[config.mk]
export PLATFORM = ihp-sg13g2
export DESIGN_NAME = spk_in_arb
export DESIGN_NICKNAME = d
export VERILOG_FILES = /design/src/rtl/spk_pkg.sv /design/src/rtl/rr_pick.sv /design/src/rtl/spk_in_arb.sv
export SDC_FILE = /design/constraint.sdc
export NUM_CORES = 1
export LEC_CHECK = 0
export BUFFER_PORTS_ARGS = -buffer_cell sg13g2_buf_4
export CORE_MARGIN = 24
export CORE_UTILIZATION = 45
export DETAILED_ROUTE_END_ITERATION = 10
export PLACE_DENSITY_LB_ADDON = 0.08
export SETUP_SLACK_MARGIN = 0.3
export SLEW_MARGIN = 15
export SYNTH_ARGS = -nofsm -noshare
export SYNTH_HDL_FRONTEND = slang
export SYNTH_SLANG_ARGS = --single-unit
[constraint.sdc]
create_clock -name clk_spk_in -period 4.15 [get_ports clk_spk_in]
set_input_delay 0.2075 -clock clk_spk_in [delete_from_list [all_inputs] [get_ports clk_spk_in]]
set_output_delay 0.2075 -clock clk_spk_in [all_outputs]
set_load 0.05 [all_outputs]
[src/rtl/spk_pkg.sv]
// Shared flit type codes, arbiter state encoding and type classification helpers
// for the node-ingress spike arbiter.
package spk_pkg;

    localparam logic [2:0] SPIKE    = 3'b000;
    localparam logic [2:0] DATA     = 3'b001;
    localparam logic [2:0] DATA_END = 3'b010;
    localparam logic [2:0] WRITE    = 3'b110;
    localparam logic [2:0] READ     = 3'b111;

    typedef enum logic [2:0] {
        IDLE,
        WAIT,
        AXON,
        CONFIG,
        DROP
    } state_t;

    function automatic logic is_axon_type(input logic [2:0] t);
        return (t == SPIKE) || (t == DATA) || (t == DATA_END);
    endfunction

    function automatic logic is_cfg_type(input logic [2:0] t);
        return (t == WRITE) || (t == READ);
    endfunction

endpackage

[src/rtl/rr_pick.sv]
// Combinational round-robin picker: first requesting port after 'last',
// wrapping around, returned both one-hot and as an index.
module rr_pick #(
    parameter int NP = 4,
    parameter int PW = 2
) (
    input  logic [NP-1:0] req,
    input  logic [PW-1:0] last,
    output logic [NP-1:0] gnt,
    output logic [PW-1:0] idx,
    output logic          any
);

    logic found;

    // Ports above 'last' outrank ports at or below it; lowest index wins within each group.
    always_comb begin
        gnt   = '0;
        idx   = '0;
        found = 1'b0;
        for (int j = 0; j < NP; j++) begin
            if (!found && req[j] && (PW'(j) > last)) begin
                found  = 1'b1;
                gnt[j] = 1'b1;
                idx    = PW'(j);
            end
        end
        for (int j = 0; j < NP; j++) begin
            if (!found && req[j] && (PW'(j) <= last)) begin
                found  = 1'b1;
                gnt[j] = 1'b1;
                idx    = PW'(j);
            end
        end
    end

    assign any = |req;

endmodule

[src/rtl/spk_in_arb.sv]
// Round-robin ingress scheduler sharing one axon and one config interface among NP spike FIFOs.
// Define SPK_IN_ARB_STAT_EN to enable the saturating illegal-flit drop counter on drop_cnt.
module spk_in_arb
    import spk_pkg::*;
#(
    parameter int NP  = 4,
    parameter int PW  = 2,
    parameter int FW  = 59,
    parameter int FTW = 3,
    parameter int SW  = 24
) (
    input  logic             clk_spk_in,
    input  logic             rst,
    input  logic [NP-1:0]    src_empty,
    input  logic [NP*FW-1:0] src_data,
    output logic [NP-1:0]    src_pop,
    input  logic             axon_busy,
    output logic             axon_vld,
    output logic [SW-1:0]    axon_data,
    output logic [FTW-1:0]   axon_type,
    output logic [PW-1:0]    axon_src,
    input  logic             config_credit,
    output logic             config_we,
    output logic [FW-1:0]    config_wdata,
    output logic [PW-1:0]    config_src,
    output logic [7:0]       drop_cnt
);

    state_t         state;
    logic [PW-1:0]  gnt_idx, rr_last, lock_port, pick_idx;
    logic [NP-1:0]  gnt_oh, req, pick_gnt;
    logic           lock, credit, pick_any;
    logic [FW-1:0]  head;
    logic [FTW-1:0] head_type;
    logic           head_axon, head_cfg, leave;

    // While a DATA burst is open only its port may compete, keeping the burst atomic.
    always_comb begin
        req = '0;
        for (int p = 0; p < NP; p++) begin
            req[p] = !src_empty[p] && (!lock || (PW'(p) == lock_port));
        end
    end

    rr_pick #(.NP(NP), .PW(PW)) u_pick (
        .req  (req),
        .last (rr_last),
        .gnt  (pick_gnt),
        .idx  (pick_idx),
        .any  (pick_any)
    );

    always_comb begin
        head = '0;
        for (int p = 0; p < NP; p++) begin
            if (PW'(p) == gnt_idx) head = src_data[p*FW +: FW];
        end
        head_type = head[FW-1 -: FTW];
        head_axon = is_axon_type(head_type);
        head_cfg  = is_cfg_type(head_type);
        leave     = (state == WAIT) &&
                    (head_axon ? !axon_busy : (head_cfg ? credit : 1'b1));
    end

    assign src_pop   = leave ? gnt_oh : '0;
    assign axon_vld  = (state == AXON);
    assign config_we = (state == CONFIG);

    always_ff @(posedge clk_spk_in or posedge rst) begin
        if (rst) begin
            state        <= IDLE;
            gnt_idx      <= '0;
            gnt_oh       <= '0;
            rr_last      <= PW'(NP - 1);
            lock         <= 1'b0;
            lock_port    <= '0;
            credit       <= 1'b1;
            axon_data    <= '0;
            axon_type    <= '0;
            axon_src     <= '0;
            config_wdata <= '0;
            config_src   <= '0;
        end else begin
            // A returning credit in the same cycle as a write strobe leaves credit available.
            if (config_credit)         credit <= 1'b1;
            else if (state == CONFIG)  credit <= 1'b0;

            case (state)
                IDLE: begin
                    if (pick_any) begin
                        gnt_idx <= pick_idx;
                        gnt_oh  <= pick_gnt;
                        state   <= WAIT;
                    end
                end
                WAIT: begin
                    if (leave) begin
                        rr_last <= gnt_idx;
                        if (head_axon) begin
                            state     <= AXON;
                            axon_data <= head[SW-1:0];
                            axon_type <= head_type;
                            axon_src  <= gnt_idx;
                            if (head_type == DATA) begin
                                lock      <= 1'b1;
                                lock_port <= gnt_idx;
                            end else if (head_type == DATA_END && gnt_idx == lock_port) begin
                                lock <= 1'b0;
                            end
                        end else if (head_cfg) begin
                            state        <= CONFIG;
                            config_wdata <= head;
                            config_src   <= gnt_idx;
                        end else begin
                            state <= DROP;
                        end
                    end
                end
                default: state <= IDLE;
            endcase
        end
    end

`ifdef SPK_IN_ARB_STAT_EN
    always_ff @(posedge clk_spk_in or posedge rst) begin
        if (rst) begin
            drop_cnt <= '0;
        end else if (state == DROP && drop_cnt != 8'hFF) begin
            drop_cnt <= drop_cnt + 8'd1;
        end
    end
`else
    assign drop_cnt = '0;
`endif

endmodule

==> results of run 1 <==
-- critical path, stage by stage, from the launching register on --
cell,delay (ns)
dfrbpq_1,0.24
buf_1,0.26
mux4_1,0.25
nand2_2,0.10
and2_1,0.10
a221oi_1,0.49
and2_1,0.21
buf_4,0.13
-- synth_stat cells (2+ instances only) --
library cell	n
nand2_1	25
mux2_1	85
xnor2_1	2
a22oi_1	6
buf_8	11
and2_1	9
nand3_1	3
or2_1	2
nor2_1	12
dfrbpq_1	105
a221oi_1	2
nor2b_1	6
inv_1	10
buf_1	21
inv_2	2
o21ai_1	15
or4_1	2
mux4_1	59
buf_2	6
a21o_1	4
nand2_2	2
a21oi_1	5
nand2b_1	3
-- state kept, by name, summed over array words and instances (netlist names) --
name	cells
axon_data	24
axon_src	2
axon_type	3
config_src	2
config_wdata	59
credit	1
gnt_idx	2
gnt_oh	4
lock	1
lock_port	2
rr_last	2
state	3
-- per-layer routing --
layer   wire, um  part of all wire [%]  vias up  track usage (%)
Metal1         -                     -     2402                -
Metal3     15000                    47       56             17.0
Metal2     16300                    51     2115             25.4
Metal5         0                     0        -                0
Metal4       502                   1.6        0                0
-- power breakdown --
group          switching (mW)  internal, mW
sequential              0.208          2.05
combinational            1.51          1.44
clock                   0.290         0.582
-- final timing paths --
check	startpoint	endpoint	slack [ns]	cells after the start
min in group asynchronous	rst	state[2]$_DFFE_PP0P_	0.32	2
hold reg to reg	axon_type[0]$_DFFE_PP0P_	axon_type[0]$_DFFE_PP0P_	0.29	2
setup reg to reg	gnt_idx[0]$_DFFE_PP0P_	config_wdata[45]$_DFFE_PP0P_	1.93	8
setup / recovery	gnt_idx[1]$_DFFE_PP0P_	src_pop[3]	1.86	7
max in group asynchronous	rst	axon_data[13]$_DFFE_PP0P_	2.86	6
hold / removal	config_credit	credit$_DFFE_PP1P_	0.04	2
-- final cells by class --
class | count | area [um2] | area share [%]
timing repair buffer | 387 | 5270 | 32.8
sequential | 105 | 5140 | 32.0
clock buffer | 17 | 749 | 4.66
inverter | 12 | 68.9 | 0.429
tie | 8 | 58.1 | 0.361
clock inverter | 7 | 38.1 | 0.237
multi-input combinational | 247 | 4750 | 29.5
-- placed cells by master (no fill, tap or decap), drive strengths merged --
cell,instances
a21o,4
a21oi,6
a221oi,2
a22oi,6
and2,9
buf,404
dfrbpq,105
inv,19
mux2,85
mux4,59
nand2,27
nand2b,3
nand3,3
nand4,1
nor2,12
nor2b,6
nor3,2
nor4,1
o21ai,15
or2,2
or4,2
tielo,8
xnor2,2
-- cell families (layout without fill, tap and decap cells) --
group | count (synthesis) | after routing | synth area share [%]
compound gates | 33 | 33 | 3.25
flops | 105 | 105 | 49.1
simple gates | 68 | 68 | 5.59
other cells | 1 | 8 | 0.0693
xor+xnor | 2 | 2 | 0.277
mux | 144 | 144 | 36.2
buf+inv | 51 | 423 | 5.54
==> run_results.csv, run 1 <==
group,metric,value,unit
setup_path,cp-end-kind,"primary output",
sta,setup_slack,1.86,ns
global_route,grt_max_degree,17,
placed_design,dp_hpwl,27700,um
synth,syn_inst,404,
synth,synth_area_leaders,"dfrbpq_1 (49%), mux4_1 (21%), mux2_1 (15%), buf_8 (2.5%), nand2_1 (1.7%)",
synth,synth_seq_cells,105,
clocking,h-tree-depth,4,
synth,netlist.area_leader.share,49.1,%
drt,ant_nets,0,
clocking,cts_root_buf,"buf_8",
floorplan,dieArea,40200,um2
pwr,cellLeakagePower,567,nW
synth,yosys.area.top_type,"dfrbpq_1",
pwr,power_density,379,nW/um2
global_route,grtUsageTotal,10.4,%
floorplan,std_cell_rows,39,
floorplan,io_pins,348,
sta,fmax,0.438,GHz
worst_hold_path,hold_path_class,"input port to flip-flop",
placed_design,dp.cells,759,
placed_design,place.gp.congestion,0.642,
sta,worst_pin_slew,0.606,ns
drt,drt-total-wl,31800,um
setup_path,worst-endpoint-arrival,2.08,ns
clocking,tritoncts,"done",
global_route,antenna_found_initial,0,
setup_path,path_class,"flip-flop to primary output",
sta,rsz0062_at_grt,"no",
layout,fin_cells,783,
clocking,ctsResizeCount,0,
pwr,p_total,6.09,mW
global_route,grt_pass1_vias,5231,
drt,via_count,4573,
floorplan,die_x,201,um
synth,syn_area_per_cell,25.9,um2
floorplan,nWellTaps,0,
synth,yosys_warnings,1,
flow_run,maxCapViolCount,0,
synth,synth.distinct_cells,30,
setup_path,critPathMaxFanout,8,
clocking,clkTransAtPathRegs,0.03,ns
clocking,cts_buffers,17,
pwr,peakVddDrop,0.00287,V
clocking,cts_hold_buf,0,
placed_design,dp_slack,1.89,ns
drt,first_pass_iters,4,
drt,drc,0,
outcome,violations,"max-fanout violations",
sta,fin_hold_ws,0.0366,ns
setup_path,critPathLaunchType,"flip-flop",
sta,hold_viol,0,
synth,syn_area,10500,um2
synth,seq_area_frac_synth,49.1,%
layout,fillers,933,
sta,relSlewSlack,75.8,%
sta,clock_skew,0.00606,ns
clocking,cts.sinks,105,
sta,slew_violations,0,
drt,drtIter0Drc,291,
layout,postLayoutCellArea,16100,um2
sta,setup_tns,0,ns
floorplan,core-area,22400,um2
sta,setup_viol,0,
clocking,clockBufferDepth,2,
outcome,status,"finished with violations",
setup_path,required,3.94,ns
floorplan,die_y,201,um
sta,drv_fanout,1,
placed_design,port_buffers,339,
layout,post-route-util,71.7,%
drt,viasPerCell,5.84,
synth,synth_ff_type,"dfrbpq_1",
placed_design,place_area,15300,um2
drt,avgRoutedWirePerCell,40.6,um
layout,diodes,0,
clocking,clk_latency,0.30,ns
layout,layout-drive-gt1-share,46.4,%
global_route,grt_overflow,0,
sta,min_period,2.29,ns
floorplan,start_util,46.7,%
sta,period_share,55.1,%
clocking,postCtsSetupBuffers,0,
global_route,grt_pass1_wl,44700,um
layout,syn2layout_area_growth,53.4,%
layout,nNetsFinal,1022,
No activity file was read; power rests on OpenSTA's default activity.
==> run 2: changes to the inputs <==
--- a/config.mk
+++ b/config.mk
@@ -5,9 +5,10 @@
 export SDC_FILE = /design/constraint.sdc
 export NUM_CORES = 1
 export LEC_CHECK = 0
+export ABC_AREA = 1
 export BUFFER_PORTS_ARGS = -buffer_cell sg13g2_buf_4
 export CORE_MARGIN = 24
-export CORE_UTILIZATION = 45
+export CORE_UTILIZATION = 42
 export DETAILED_ROUTE_END_ITERATION = 10
 export PLACE_DENSITY_LB_ADDON = 0.08
 export SETUP_SLACK_MARGIN = 0.3
==> constraint.sdc (replaced) <==
create_clock -name clk_spk_in -period 2.1 [get_ports clk_spk_in]
set_input_delay 0.105 -clock clk_spk_in [delete_from_list [all_inputs] [get_ports clk_spk_in]]
set_output_delay 0.105 -clock clk_spk_in [all_outputs]
set_load 0.05 [all_outputs]
==> run 2 against run 1 <==
  * The flow still finishes with violations (max-fanout violations)
  * Die area grew 2.4%
  * Synthesized cell count grew 61%
  * Worst hold slack gained 0.043 ns
  * Combinational power grew 63%
  * Sequential power grew 84%
  * Wire length grew 10%
  * Critical path depth grew 6
  * Cell area grew 1.2%
  * Total power grew 76%
  * Non-clock buffer count grew 68
  * Cell count grew 38%
  * Register-to-register slack lost 1.5 ns
  * Critical endpoint is now src_pop[2]
==> run_results.csv, run 2 <==
group,metric,value,unit
outcome,status,"finished with violations",
outcome,violations,"max-fanout violations",
sta,slew_violations,0,
global_route,grt_pass1_vias,6463,
setup_path,critPathLaunchType,"flip-flop",
drt,drt-total-wl,35000,um
floorplan,die_y,203,um
clocking,tritoncts,"done",
sta,worst_pin_slew,0.282,ns
layout,layout-drive-gt1-share,37.4,%
drt,first_pass_iters,4,
sta,relSlewSlack,88.8,%
global_route,antenna_found_initial,0,
placed_design,dp.cells,1034,
sta,setup_tns,0,ns
drt,avgRoutedWirePerCell,32.3,um
placed_design,dp_hpwl,30000,um
floorplan,nWellTaps,0,
synth,netlist.area_leader.share,51.0,%
layout,diodes,0,
floorplan,io_pins,348,
setup_path,cp-end-kind,"primary output",
synth,yosys_warnings,1,
pwr,p_int,6.82,mW
setup_path,critPathMaxFanout,6,
setup_path,worst-endpoint-arrival,1.60,ns
placed_design,port_buffers,339,
synth,seq_area_frac_synth,51.0,%
synth,synth_area_leaders,"dfrbpq_1 (51%), a22oi_1 (12%), nand2_1 (11%), o21ai_1 (8.5%), and2_1 (3.5%)",
synth,synth_top_cells_by_count,"nand2_1 (146), a22oi_1 (110), dfrbpq_1 (105), o21ai_1 (95), and2_1 (39)",
sta,period_share,81.1,%
layout,nNetsFinal,1321,
clocking,cts_root_buf,"buf_8",
synth,synth_ff_type,"dfrbpq_1",
global_route,grt_max_degree,17,
synth,syn_area,10100,um2
sta,drv_fanout,1,
setup_path,required,2.00,ns
sta,hold_viol,0,
pwr,combinationalPowerShare,45.0,%
sta,fmax,0.587,GHz
layout,largest_reg_flops,59,
drt,ant_nets,0,
clocking,clk_latency,0.30,ns
synth,yosys.area.top_type,"dfrbpq_1",
synth,synth_seq_cells,105,
synth,synth.distinct_cells,26,
drt,drc,0,
floorplan,die_x,203,um
global_route,grt_pass1_wl,50300,um
layout,final_common_cell,"buf_4",
layout,fillers,1132,
floorplan,core-area,23400,um2
layout,regMostFlops,"config_wdata",
setup_path,path_class,"flip-flop to primary output",
placed_design,place.gp.congestion,0.650,
floorplan,std_cell_rows,40,
layout,final_cell_mix,"buf_4 (339), nand2_1 (142), a22oi_1 (110), dfrbpq_1 (103), o21ai_1 (95)",
global_route,grt_overflow,0,
flow_run,maxCapViolCount,0,
clocking,clkTransAtPathRegs,0.03,ns
drt,viasPerCell,5.81,
clocking,cts_buffers,17,
synth,synth.most_common_cell,"nand2_1",
sta,rsz0062_at_grt,"no",
pwr,p_sw,3.87,mW
sta,min_period,1.70,ns
clocking,cts.sinks,105,
pwr,p_total,10.7,mW
sta,fin_hold_ws,0.0801,ns
synth,syn_inst,652,
layout,syn2layout_area_growth,61.2,%
pwr,netSwitchingFraction,36.2,%
layout,top_regs,"config_wdata: 59 flops, axon_data: 24 flops, gnt_oh: 4 flops",
global_route,grtUsageTotal,11.0,%
floorplan,dieArea,41200,um2
clocking,clockBufferDepth,2,
pwr,clockPowerShare,16.1,%
pwr,peakVddDrop,0.0149,V
layout,fin_cells,1082,
worst_hold_path,hold_path_class,"input port to asynchronous set/reset pin",
pwr,power_density,657,nW/um2
pwr,p_seq_share,38.9,%
drt,via_count,6289,
synth,syn_area_per_cell,15.5,um2
sta,setup_viol,0,
floorplan,start_util,43.2,%
sta,clock_skew,0.00377,ns
clocking,h-tree-depth,4,
pwr,cellLeakagePower,597,nW
drt,drtIter0Drc,344,
==> run 2: cell types whose count changed in the layout (fill, tap and decap cells not counted), sizes merged, moves of 22 or more <==
cell and delta:
nand2 +123, a22oi +104, mux2 -85, o21ai +80, buf +67, mux4 -59, and2 +30, inv +22
==> run 2: metal layers <==
layer	global-route usage, %	wire, um
Metal4	0	949
Metal2	27.2	18200
Metal5	0	4
Metal3	17.8	15800
==> run 2: layout make-up <==
type,instances,area [um2],share of cell area [%]
timing repair buffer,455,5930,36.5
sequential,105,5150,31.6
multi-input combinational,456,4140,25.4
clock buffer,17,749,4.61
tie,8,58.1,0.357
inverter,34,203,1.25
clock inverter,7,38.1,0.234
==> run 2: worst paths after layout <==
| check | startpoint | end | slack, ns | cells past startpoint |
|---|---|---|---|---|
| max | gnt_idx[0]$_DFFE_PP0P_ | src_pop[2] | 0.40 | 13 |
| min in group clk_spk_in | src_data[160] | config_wdata[42]$_DFFE_PP0P_ | 0.10 | 4 |
| max in group asynchronous | rst | lock_port[0]$_DFFE_PP0P_ | 1.34 | 5 |
| min | rst | config_wdata[26]$_DFFE_PP0P_ | 0.08 | 2 |
| min reg2reg | axon_type[2]$_DFFE_PP0P_ | axon_type[2]$_DFFE_PP0P_ | 0.29 | 2 |
| max reg2reg | gnt_idx[0]$_DFFE_PP0P_ | config_wdata[55]$_DFFE_PP0P_ | 0.42 | 16 |
==> run 2: repair_timing <==
item / 4_1_cts / 5_1_grt
setup endpoints to repair: 53 / 61
hold buffers: 1 / 0
pin swaps: 0 / 10
resized for setup: 4 / 25
hold endpoints to repair: 1 / 0
setup buffers: 0 / 23
==> run 2: worst max-delay path, stage by stage, from the launching register on <==
cell and delay (ns):
dfrbpq_2 0.23, buf_8 0.10, inv_8 0.03, nor2_1 0.09
nand2_1 0.09, nand2_2 0.05, nor2_2 0.06, nand2_2 0.04
nand2_2 0.09, a21oi_2 0.14, nand2_2 0.11, buf_1 0.10
nor2b_2 0.07, buf_8 0.10
==> run 2: cell families (layout without fill, tap and decap cells) <==
group	count (synthesis)	after routing	synth area share (%)
buf+inv	90	513	8.24
compound gates	215	215	21.5
flops	105	105	51.0
xor+xnor	2	2	0.288
other cells	1	8	0.0719
simple gates	239	239	19.0
==> run 2: through the flow <==
stage	util (%)	cell area, um2	setup WS (ns)
global placement	64.9	15200	0.303
global route	69.6	16300	0.271
finish	69.6	16300	0.397
CTS	68.4	16000	0.305
detailed placement	64.9	15200	0.216
floorplan	-	10100	0.727
==> run 2: power groups by stage <==
| stage | clock network, mW | registers (mW) | logic (mW) |
|---|---|---|---|
| 5_1_grt | 1.82 | 4.21 | 5.18 |
| 4_1_cts | 1.75 | 4.16 | 4.65 |
| 3_3_place_gp | 0 | 4.15 | 4.53 |
| 2_1_floorplan | 0 | 5.17 | 1.83 |
| 6_report | 1.73 | 4.16 | 4.81 |
| 3_5_place_dp | 0 | 4.17 | 4.61 |
